`src/rtl/ccff_loader_if.sv`:
```
// Byte-stream side of the configuration-chain loader: host config bytes in,
// readback bytes out. The loader is the slave; the host/bring-up block is the master.
interface ccff_loader_if;
  logic       cfg_start;
  logic       cfg_valid;
  logic       cfg_ready;
  logic [7:0] cfg_data;
  logic [7:0] rb_data;
  logic       rb_valid;

  modport master (output cfg_start, cfg_valid, cfg_data, input cfg_ready, rb_data, rb_valid);
  modport slave  (input cfg_start, cfg_valid, cfg_data, output cfg_ready, rb_data, rb_valid);
endinterface

```
`src/rtl/ccff_loader.sv`:
```
// Serializes config bytes LSB-first onto the fabric's ccff chain and packs the
// bits leaving the chain tail back into readback bytes.
module ccff_loader #(
  parameter int CHAIN_LEN = 12,
  parameter int CNT_W     = $clog2(CHAIN_LEN + 1)
) (
  input  logic           prog_clk,
  input  logic           pReset,
  ccff_loader_if.slave   cfg,
  output logic           ccff_head,
  output logic           ccff_shift_en,
  input  logic           ccff_tail,
  output logic           busy,
  output logic           done
);

  typedef enum logic [1:0] {IDLE, WAIT_BYTE, SHIFT, DONE} state_t;

  state_t           state;
  logic [7:0]       sreg;
  logic [3:0]       nbits;
  logic [CNT_W-1:0] remaining;
  logic [CNT_W-1:0] rb_rem;
  logic [7:0]       rb;
  logic [2:0]       rbidx;
  logic [7:0]       rb_next;

  always_comb begin
    rb_next        = rb;
    rb_next[rbidx] = ccff_tail;
  end

  always_ff @(posedge prog_clk) begin
    if (pReset) begin
      state         <= IDLE;
      sreg          <= '0;
      nbits         <= '0;
      remaining     <= '0;
      rb_rem        <= '0;
      rb            <= '0;
      rbidx         <= '0;
      ccff_head     <= 1'b0;
      ccff_shift_en <= 1'b0;
      cfg.cfg_ready <= 1'b0;
      cfg.rb_data   <= '0;
      cfg.rb_valid  <= 1'b0;
      done          <= 1'b0;
      busy          <= 1'b0;
    end else begin
      cfg.rb_valid  <= 1'b0;
      done          <= 1'b0;
      ccff_shift_en <= 1'b0;
      // busy lags the state by one cycle so it drops only after the done pulse
      busy          <= !(state == IDLE && !cfg.cfg_start);

      // Tail is sampled on the same edge the chain advances
      if (ccff_shift_en) begin
        rb_rem <= rb_rem - CNT_W'(1);
        if (rbidx == 3'd7 || rb_rem == CNT_W'(1)) begin
          cfg.rb_data  <= rb_next;
          cfg.rb_valid <= 1'b1;
          rb           <= '0;
          rbidx        <= '0;
        end else begin
          rb    <= rb_next;
          rbidx <= rbidx + 3'd1;
        end
      end

      case (state)
        IDLE: begin
          if (cfg.cfg_start) begin
            remaining     <= CNT_W'(CHAIN_LEN);
            rb_rem        <= CNT_W'(CHAIN_LEN);
            cfg.cfg_ready <= 1'b1;
            state         <= WAIT_BYTE;
          end
        end
        WAIT_BYTE: begin
          if (cfg.cfg_valid) begin
            sreg          <= cfg.cfg_data;
            nbits         <= (32'(remaining) > 32'd8) ? 4'd8 : 4'(remaining);
            cfg.cfg_ready <= 1'b0;
            state         <= SHIFT;
          end
        end
        SHIFT: begin
          ccff_head     <= sreg[0];
          ccff_shift_en <= (nbits != 4'd0);
          sreg          <= sreg >> 1;
          // nbits==0 only after the final bit: lets its enable cycle finish before DONE
          if (nbits == 4'd0) begin
            state <= DONE;
          end else begin
            nbits     <= nbits - 4'd1;
            remaining <= remaining - CNT_W'(1);
            if (nbits == 4'd1 && remaining != CNT_W'(1)) begin
              cfg.cfg_ready <= 1'b1;
              state         <= WAIT_BYTE;
            end
          end
        end
        DONE: begin
          done  <= 1'b1;
          state <= IDLE;
        end
        default: state <= IDLE;
      endcase
    end
  end

endmodule

```
`src/flat_wrapper.sv`:
```
// flat-port wrapper written by rule: the top's interface ports become plain ports
module ccff_loader_flat 
#(
  parameter int CHAIN_LEN = 12,
  parameter int CNT_W     = $clog2(CHAIN_LEN + 1)
)
  (prog_clk, pReset, ccff_head, ccff_shift_en, ccff_tail, busy, done, cfg_cfg_start, cfg_cfg_valid, cfg_cfg_data, cfg_cfg_ready, cfg_rb_data, cfg_rb_valid);
  ccff_loader_if cfg_i ();
  input  logic prog_clk;
  input  logic pReset;
  output logic ccff_head;
  output logic ccff_shift_en;
  input  logic ccff_tail;
  output logic busy;
  output logic done;
  input wire logic [$bits(cfg_i.cfg_start)-1:0] cfg_cfg_start;
  input wire logic [$bits(cfg_i.cfg_valid)-1:0] cfg_cfg_valid;
  input wire logic [$bits(cfg_i.cfg_data)-1:0] cfg_cfg_data;
  output wire logic [$bits(cfg_i.cfg_ready)-1:0] cfg_cfg_ready;
  output wire logic [$bits(cfg_i.rb_data)-1:0] cfg_rb_data;
  output wire logic [$bits(cfg_i.rb_valid)-1:0] cfg_rb_valid;
  assign cfg_i.cfg_start = cfg_cfg_start;
  assign cfg_i.cfg_valid = cfg_cfg_valid;
  assign cfg_i.cfg_data = cfg_cfg_data;
  assign cfg_cfg_ready = cfg_i.cfg_ready;
  assign cfg_rb_data = cfg_i.rb_data;
  assign cfg_rb_valid = cfg_i.rb_valid;
  ccff_loader #(.CHAIN_LEN(CHAIN_LEN), .CNT_W(CNT_W)) u_core (.prog_clk(prog_clk), .pReset(pReset), .cfg(cfg_i), .ccff_head(ccff_head), .ccff_shift_en(ccff_shift_en), .ccff_tail(ccff_tail), .busy(busy), .done(done));
endmodule
```
`config.mk`:
```
export PLATFORM = ihp-sg13g2
export DESIGN_NAME = ccff_loader_flat
export DESIGN_NICKNAME = d
export VERILOG_FILES = /design/src/rtl/ccff_loader_if.sv /design/src/rtl/ccff_loader.sv /design/src/flat_wrapper.sv
export SDC_FILE = /design/constraint.sdc
export NUM_CORES = 1
export LEC_CHECK = 0
export ABC_AREA = 1
export BUFFER_PORTS_ARGS = -buffer_cell sg13g2_buf_4
export CAP_MARGIN = 40
export CORE_MARGIN = 22
export CORE_UTILIZATION = 58
export CTS_BUF_LIST = sg13g2_buf_16
export DETAILED_ROUTE_END_ITERATION = 7
export MAX_ROUTING_LAYER = Metal4
export PLACE_DENSITY = 0.9
export SLEW_MARGIN = 30
export SYNTH_ARGS = -nofsm -noshare
export SYNTH_HDL_FRONTEND = slang
export SYNTH_SLANG_ARGS = --single-unit
```
`constraint.sdc`:
```
create_clock -name prog_clk -period 2 [get_ports prog_clk]
set_clock_uncertainty 0.15 [all_clocks]
set_input_delay 0.3 -clock prog_clk [delete_from_list [all_inputs] [get_ports prog_clk]]
set_output_delay 0.3 -clock prog_clk [all_outputs]
set_load 0.01 [all_outputs]
```
==> results.ini, run 1 <==
[floorplan]
taps=0
io_pins=27
rows=22
initial_core_util=0.602
die-area_um2=16900
core_area_um2=7150
die_w_um=130
die_y_um=130

[global_routing]
grt_pass1_vias=2083
grt_start_max_net_pins=9
antenna_found_initial=0
grt_pass1_wl_mm=12.2
track_usage=0.0873
grt-ovfl-total=0

[setup_path]
slowest_delay_ns=0.22
critPathTopFamily=buffers and inverters
crit_arrival_ns=1.28
critical_path_class=flip-flop to flip-flop
crit_path_cell_trace=nor2_2 -> buf_1 -> buf_1 -> buf_1 -> nor2b_1 -> a21oi_1 -> a21oi_1
end_kind=flip-flop
cp_slowest_cell=dfrbpq_1
critPathRequiredTime_ns=1.88
start_kind=flip-flop
path_max_fanout=8
worst-path-buf-inv=3
critPathMostFrequentCell=buf_1

[timing]
hold_violations=0
setup-tns-final_ns=0
setup_viol=0
whs_ns=0.139
fin_crit_sh=0.700
fanout_violations=0
timing.fmax_mhz=714
rsz0062_at_grt=false
drv_slew=0
period_minus_slack_ns=1.40
relSlewSlack=0.911
worst_pin_slew_ns=0.223

[cts]
clock_path_buffers=2
cts_sinks=47
clk_latency_ns=0.16
hold_buffers=0
clk_pin_slew_worst_paths_ns=0.02
cts_max_level=3
numCtsBuffers=9
cts_tree=built
postCtsSetupBuffers=0
cts_root_buffer=buf_16
cts_resized=0

[routing]
routed_wirelength_mm=7.26
firstDrtPassIters=4
drc=0
drt.antenna.violating_nets=0
routed_via_density=5.48
num_vias=2051
wl_per_cell_um=19.4
drt_iter0_drc=134

[logic_synthesis]
syn_avg_cell_area_um2=14.8
yosys_warnings=1
synth_top_area_frac=0.536
synth_area_leader_cell=dfrbpq_1
syn-cell-area_um2=4300
synthTopCellsByCount=48 x nand2_1, 47 x dfrbpq_1, 39 x a21oi_1
ys_seq_area_frac=0.536
ys_dominant_reg_cell=dfrbpq_1
synthesis.instances=290
ys_types=20
ys_seq_elements=47
synth_area_leaders=dfrbpq_1 54%, a21oi_1 8.2%, nand2_1 8.1%
yosysMostFrequentCell=nand2_1

[power]
power.leakage_nw=146
cellPowerDensity_nw_per_um2=595
peakVddDrop_mv=5.07

[final_layout]
area_delta_synth_final_pct=26.3
nNetsFinal=388
num_antenna_cells=0
drive_gt1_frac=0.134

[run]
cap_violations=0

[hold_path]
hp-class=flip-flop to flip-flop

[status]
outcome=finished clean

[place]
dp_hpwl_mm=5.56
portBuffers=26
gp_congestion=0.607

==> power by group <==
| part | total (W) | internal [W] | switching [W] |
|---|---|---|---|
| clock | 0.000920 | 0.000654 | 0.000266 |
| combinational | 0.000652 | 0.000237 | 0.000415 |
| sequential | 0.00166 | 0.00156 | 0.000103 |
==> area by class of cell <==
class | count | area (um2)
repair buffers | 36 | 450
flip-flops and latches | 47 | 2300
multi-input cells | 203 | 1750
fillers | 298 | 1720
clock inverters | 1 | 5.44
clock buffers | 9 | 408
tie cells | 47 | 341
inverters | 31 | 174
==> worst reg2reg max path: stages (launching register included) <==
cell,delay (ns)
dfrbpq_1,0.22
nor2_2,0.12
buf_1,0.20
buf_1,0.18
buf_1,0.16
nor2b_1,0.06
a21oi_1,0.08
a21oi_1,0.09
==> registers in the layout, summed over array words and instances (netlist names) <==
signal and flops:
u_core.ccff_shift_en 1, u_core.cfg.rb_data 8, u_core.done 1, u_core.ccff_head 1, u_core.nbits 4, u_core.cfg.cfg_ready 1
u_core.rb_rem 4, u_core.rbidx 3, u_core.busy 1, u_core.remaining 4, u_core.state 2, u_core.sreg 8
u_core.rb 8, u_core.cfg.rb_valid 1
==> cell usage in the layout, fill, tap and decap left out, drive strengths merged <==
cell    Yosys  final
nand2      56     56
dfrbpq     47     47
tiehi       1     47
buf         8     45
a21oi      39     39
o21ai      38     38
inv        31     32
nor2       29     29
nand3      19     19
nor2b       9      9
nor3        5      5
nand2b      3      3
nand4       2      2
xnor2       2      2
a22oi       1      1
==> stage by stage <==
stage	util	area, um2	setup WS (ns)	total power, W	instances
4_1_cts	0.760	5430	0.590	0.00324	374
2_1_floorplan	-	4630	0.945	0.00213	336
3_5_place_dp	0.702	5020	0.601	0.00231	364
5_1_grt	0.760	5430	0.493	0.00339	374
6_report	0.760	5430	0.599	0.00323	374
3_3_place_gp	0.702	5020	0.650	0.00228	364
==> logic make-up (layout without fill, tap and decap cells) <==
logic type / after synthesis / in the layout / synth area share
AO/OA/AOI/OAI: 78 / 78 / 0.165
XOR/XNOR: 2 / 2 / 0.00675
buffers and inverters: 39 / 77 / 0.0561
flip-flops: 47 / 47 / 0.536
other: 1 / 47 / 0.00169
AND/OR/NAND/NOR: 123 / 123 / 0.235
==> per-layer routing <==
metal   wire length, um  vias to the layer above  global-route usage
Metal1                -                     1116                   -
Metal2             3930                      881               0.168
Metal3             3060                       54              0.0920
Metal4              266                        0                   0
Metal5                0                        -                   -
==> path summary, 6_finish.rpt <==
check / end / from / slack [ns] / cells past startpoint
worst max register to register: u_core.sreg[6] / u_core.state[0] / 0.60 / 7
worst min register to register: u_core.ccff_head / u_core.sreg[0] / 0.14 / 2
worst max-delay path: u_core.sreg[6] / u_core.state[0] / 0.60 / 7
worst min-delay path: u_core.ccff_head / u_core.sreg[0] / 0.14 / 2
No activity file was read; power rests on OpenSTA's default activity.
==> inputs of run 2 (changes only) <==
- ABC_AREA: 1 -> 0
- CORE_UTILIZATION: 58 -> 52
- PLACE_DENSITY: 0.9 -> 0.86
- clock period: 2 -> 1.18 ns (I/O delays scaled with it)
==> results.ini, run 2 <==
[status]
outcome=finished clean

[timing]
hold_violations=0
setup-tns-final_ns=0
rsz0062_at_grt=true
whs_ns=0.0298
fanout_violations=0
relSlewSlack=0.902
setup_viol=0
worst_pin_slew_ns=0.246
period_minus_slack_ns=1.15
drv_slew=0
fin_crit_sh=0.975
timing.fmax_mhz=869

[floorplan]
die_y_um=136
taps=0
die_w_um=136
core_area_um2=8270
die-area_um2=18400
rows=24
initial_core_util=0.529
io_pins=27

[cts]
cts_sinks=47
cts_tree=built
cts_root_buffer=buf_16
hold_buffers=0
clk_pin_slew_worst_paths_ns=0.02
clock_path_buffers=2
numCtsBuffers=9
clk_latency_ns=0.16
cts_max_level=3

[final_layout]
reg_top3=u_core.cfg.rb_data: 8 flops, u_core.rb: 8 flops, u_core.sreg: 8 flops
seq_area_um2=2310
fillers=379
drive_gt1_frac=0.186
multi_input_area_um2=1900
nNetsFinal=379
final_cell_mix=51 x nor2_1, 47 x tiehi, 44 x dfrbpq_1
area_delta_synth_final_pct=31.5
num_antenna_cells=0
final_area_um2=5750
postLayoutCoreUtil=0.695
final_common_cell=nor2_1

[logic_synthesis]
synthMuxAreaShare=0.0705
syn_avg_cell_area_um2=17.1
synth_area_leader_cell=dfrbpq_1
yosysMostFrequentCell=nor2_1
yosys_warnings=1
synth_xor_area_frac=0.0133
ys_types=33
ys_seq_area_frac=0.527
synth_top_area_frac=0.527
synthesis.instances=255
synth_compound_area_frac=0.0937
syn-cell-area_um2=4370
synth_comb_area_leader=simple AND/OR/NAND/NOR gates
synth_area_leaders=dfrbpq_1 53%, nor2_1 8.8%, mux2_1 7.1%
synthTopCellsByCount=53 x nor2_1, 47 x dfrbpq_1, 27 x nor3_1
yosys.area_share.simple=0.246
ys_seq_elements=47
ys_dominant_reg_cell=dfrbpq_1

[power]
p_sw_w=0.000631
sequentialPowerShare=0.554
swShare=0.154
power.leakage_nw=198
p_clk_frac=0.385
peakVddDrop_mv=6.41
power.total_w=0.00410
p_comb_frac=0.061
cellPowerDensity_nw_per_um2=712
intPower_w=0.00347

[routing]
drt_iter0_drc=142
drc=0
routed_wirelength_mm=7.62
wl_per_cell_um=20.9
firstDrtPassIters=4
routed_via_density=5.46
num_vias=1993
drt.antenna.violating_nets=0

[setup_path]
crit_arrival_ns=1.03
cp_num_cells=6
cp-endpoint=u_core.nbits[2]
critPathTopFamily=simple AND/OR/NAND/NOR gates
regToRegSetupSlack_ns=0.03
critical_path_class=flip-flop to flip-flop
reg2reg_to=u_core.nbits[2]
start_kind=flip-flop
critPathRequiredTime_ns=1.06
r2r.worst_path.cells=6
worst-path-buf-inv=1
cp_slowest_cell=dfrbpq_1
path_max_fanout=5
critPathLaunch=u_core.state[0]
r2r-start=u_core.state[0]
end_kind=flip-flop
crit_path_cell_trace=nand2b_2 -> buf_4 -> nor4_2 -> a21o_1 -> a22oi_1 -> nor2_1
slowest_delay_ns=0.20

[run]
cap_violations=0

[place]
dp_hpwl_mm=5.74
portBuffers=26
gp_congestion=0.607
place_area_um2=5190

[global_routing]
grt-ovfl-total=0
grt_start_max_net_pins=9
grt_pass1_wl_mm=12.1
antenna_found_initial=0
track_usage=0.0838
grt_pass1_vias=2062

[hold_path]
hp-start=pReset
hp-class=input pin to flip-flop

run 2: kinds of logic after synthesis:
| group | count (synthesis) |
|---|---|
| xor gates and xnor gates | 4 |
| muxes | 17 |
| other | 1 |
| and+or+nand+nor | 121 |
| AOI/OAI and AO/OA | 40 |
| buffers and inverters | 25 |
| DFF | 47 |
run 2: timing repair:
item,4_1_cts,5_1_grt
endpoints found under the setup margin,2,28
gates resized for setup,1,15
setup buffers,0,10
pin swaps,0,5
run 2: power groups by stage:
| stage | clock network (W) | registers, W | logic [W] |
|---|---|---|---|
| after detailed placement | 0 | 0.00228 | 0.000234 |
| final | 0.00158 | 0.00227 | 0.000250 |
| after floorplan | 0 | 0.00228 | 0.000158 |
| after global placement | 0 | 0.00228 | 0.000228 |
| after global routing | 0.00166 | 0.00227 | 0.000280 |
| after CTS | 0.00161 | 0.00227 | 0.000235 |
run 2: metal layers:
metal	GRT usage	routed length (um)
Metal3	0.0816	2820
Metal5	-	0
Metal4	0.00397	407
Metal2	0.167	4390
run 2: worst min-delay path by stage:
stage / end / slack, ns / cells after the start
final: u_core.cfg.cfg_ready / 0.03 / 2
after CTS: u_core.cfg.cfg_ready / 0.02 / 2
after global placement: u_core.rb[7] / 0.12 / 2
after detailed placement: u_core.rb[7] / 0.12 / 2
after floorplan: u_core.rb[7] / 0.10 / 2
after global routing: u_core.cfg.cfg_ready / 0.03 / 2
run 2: cell type report:
class / instances / area share
clock buffers: 9 / 0.0710
flip-flops and latches: 47 / 0.401
tie cells: 47 / 0.0593
inverters: 12 / 0.0117
clock inverters: 1 / 0.000946
multi-input cells: 182 / 0.330
repair buffers: 67 / 0.126
run 2: stage by stage:
stage	setup slack, ns	instances
6_report	0.0293	365
5_1_grt	-0.0478	365
4_1_cts	0.0101	355
3_5_place_dp	0.00593	345
3_3_place_gp	0.0705	345
2_1_floorplan	0.111	301
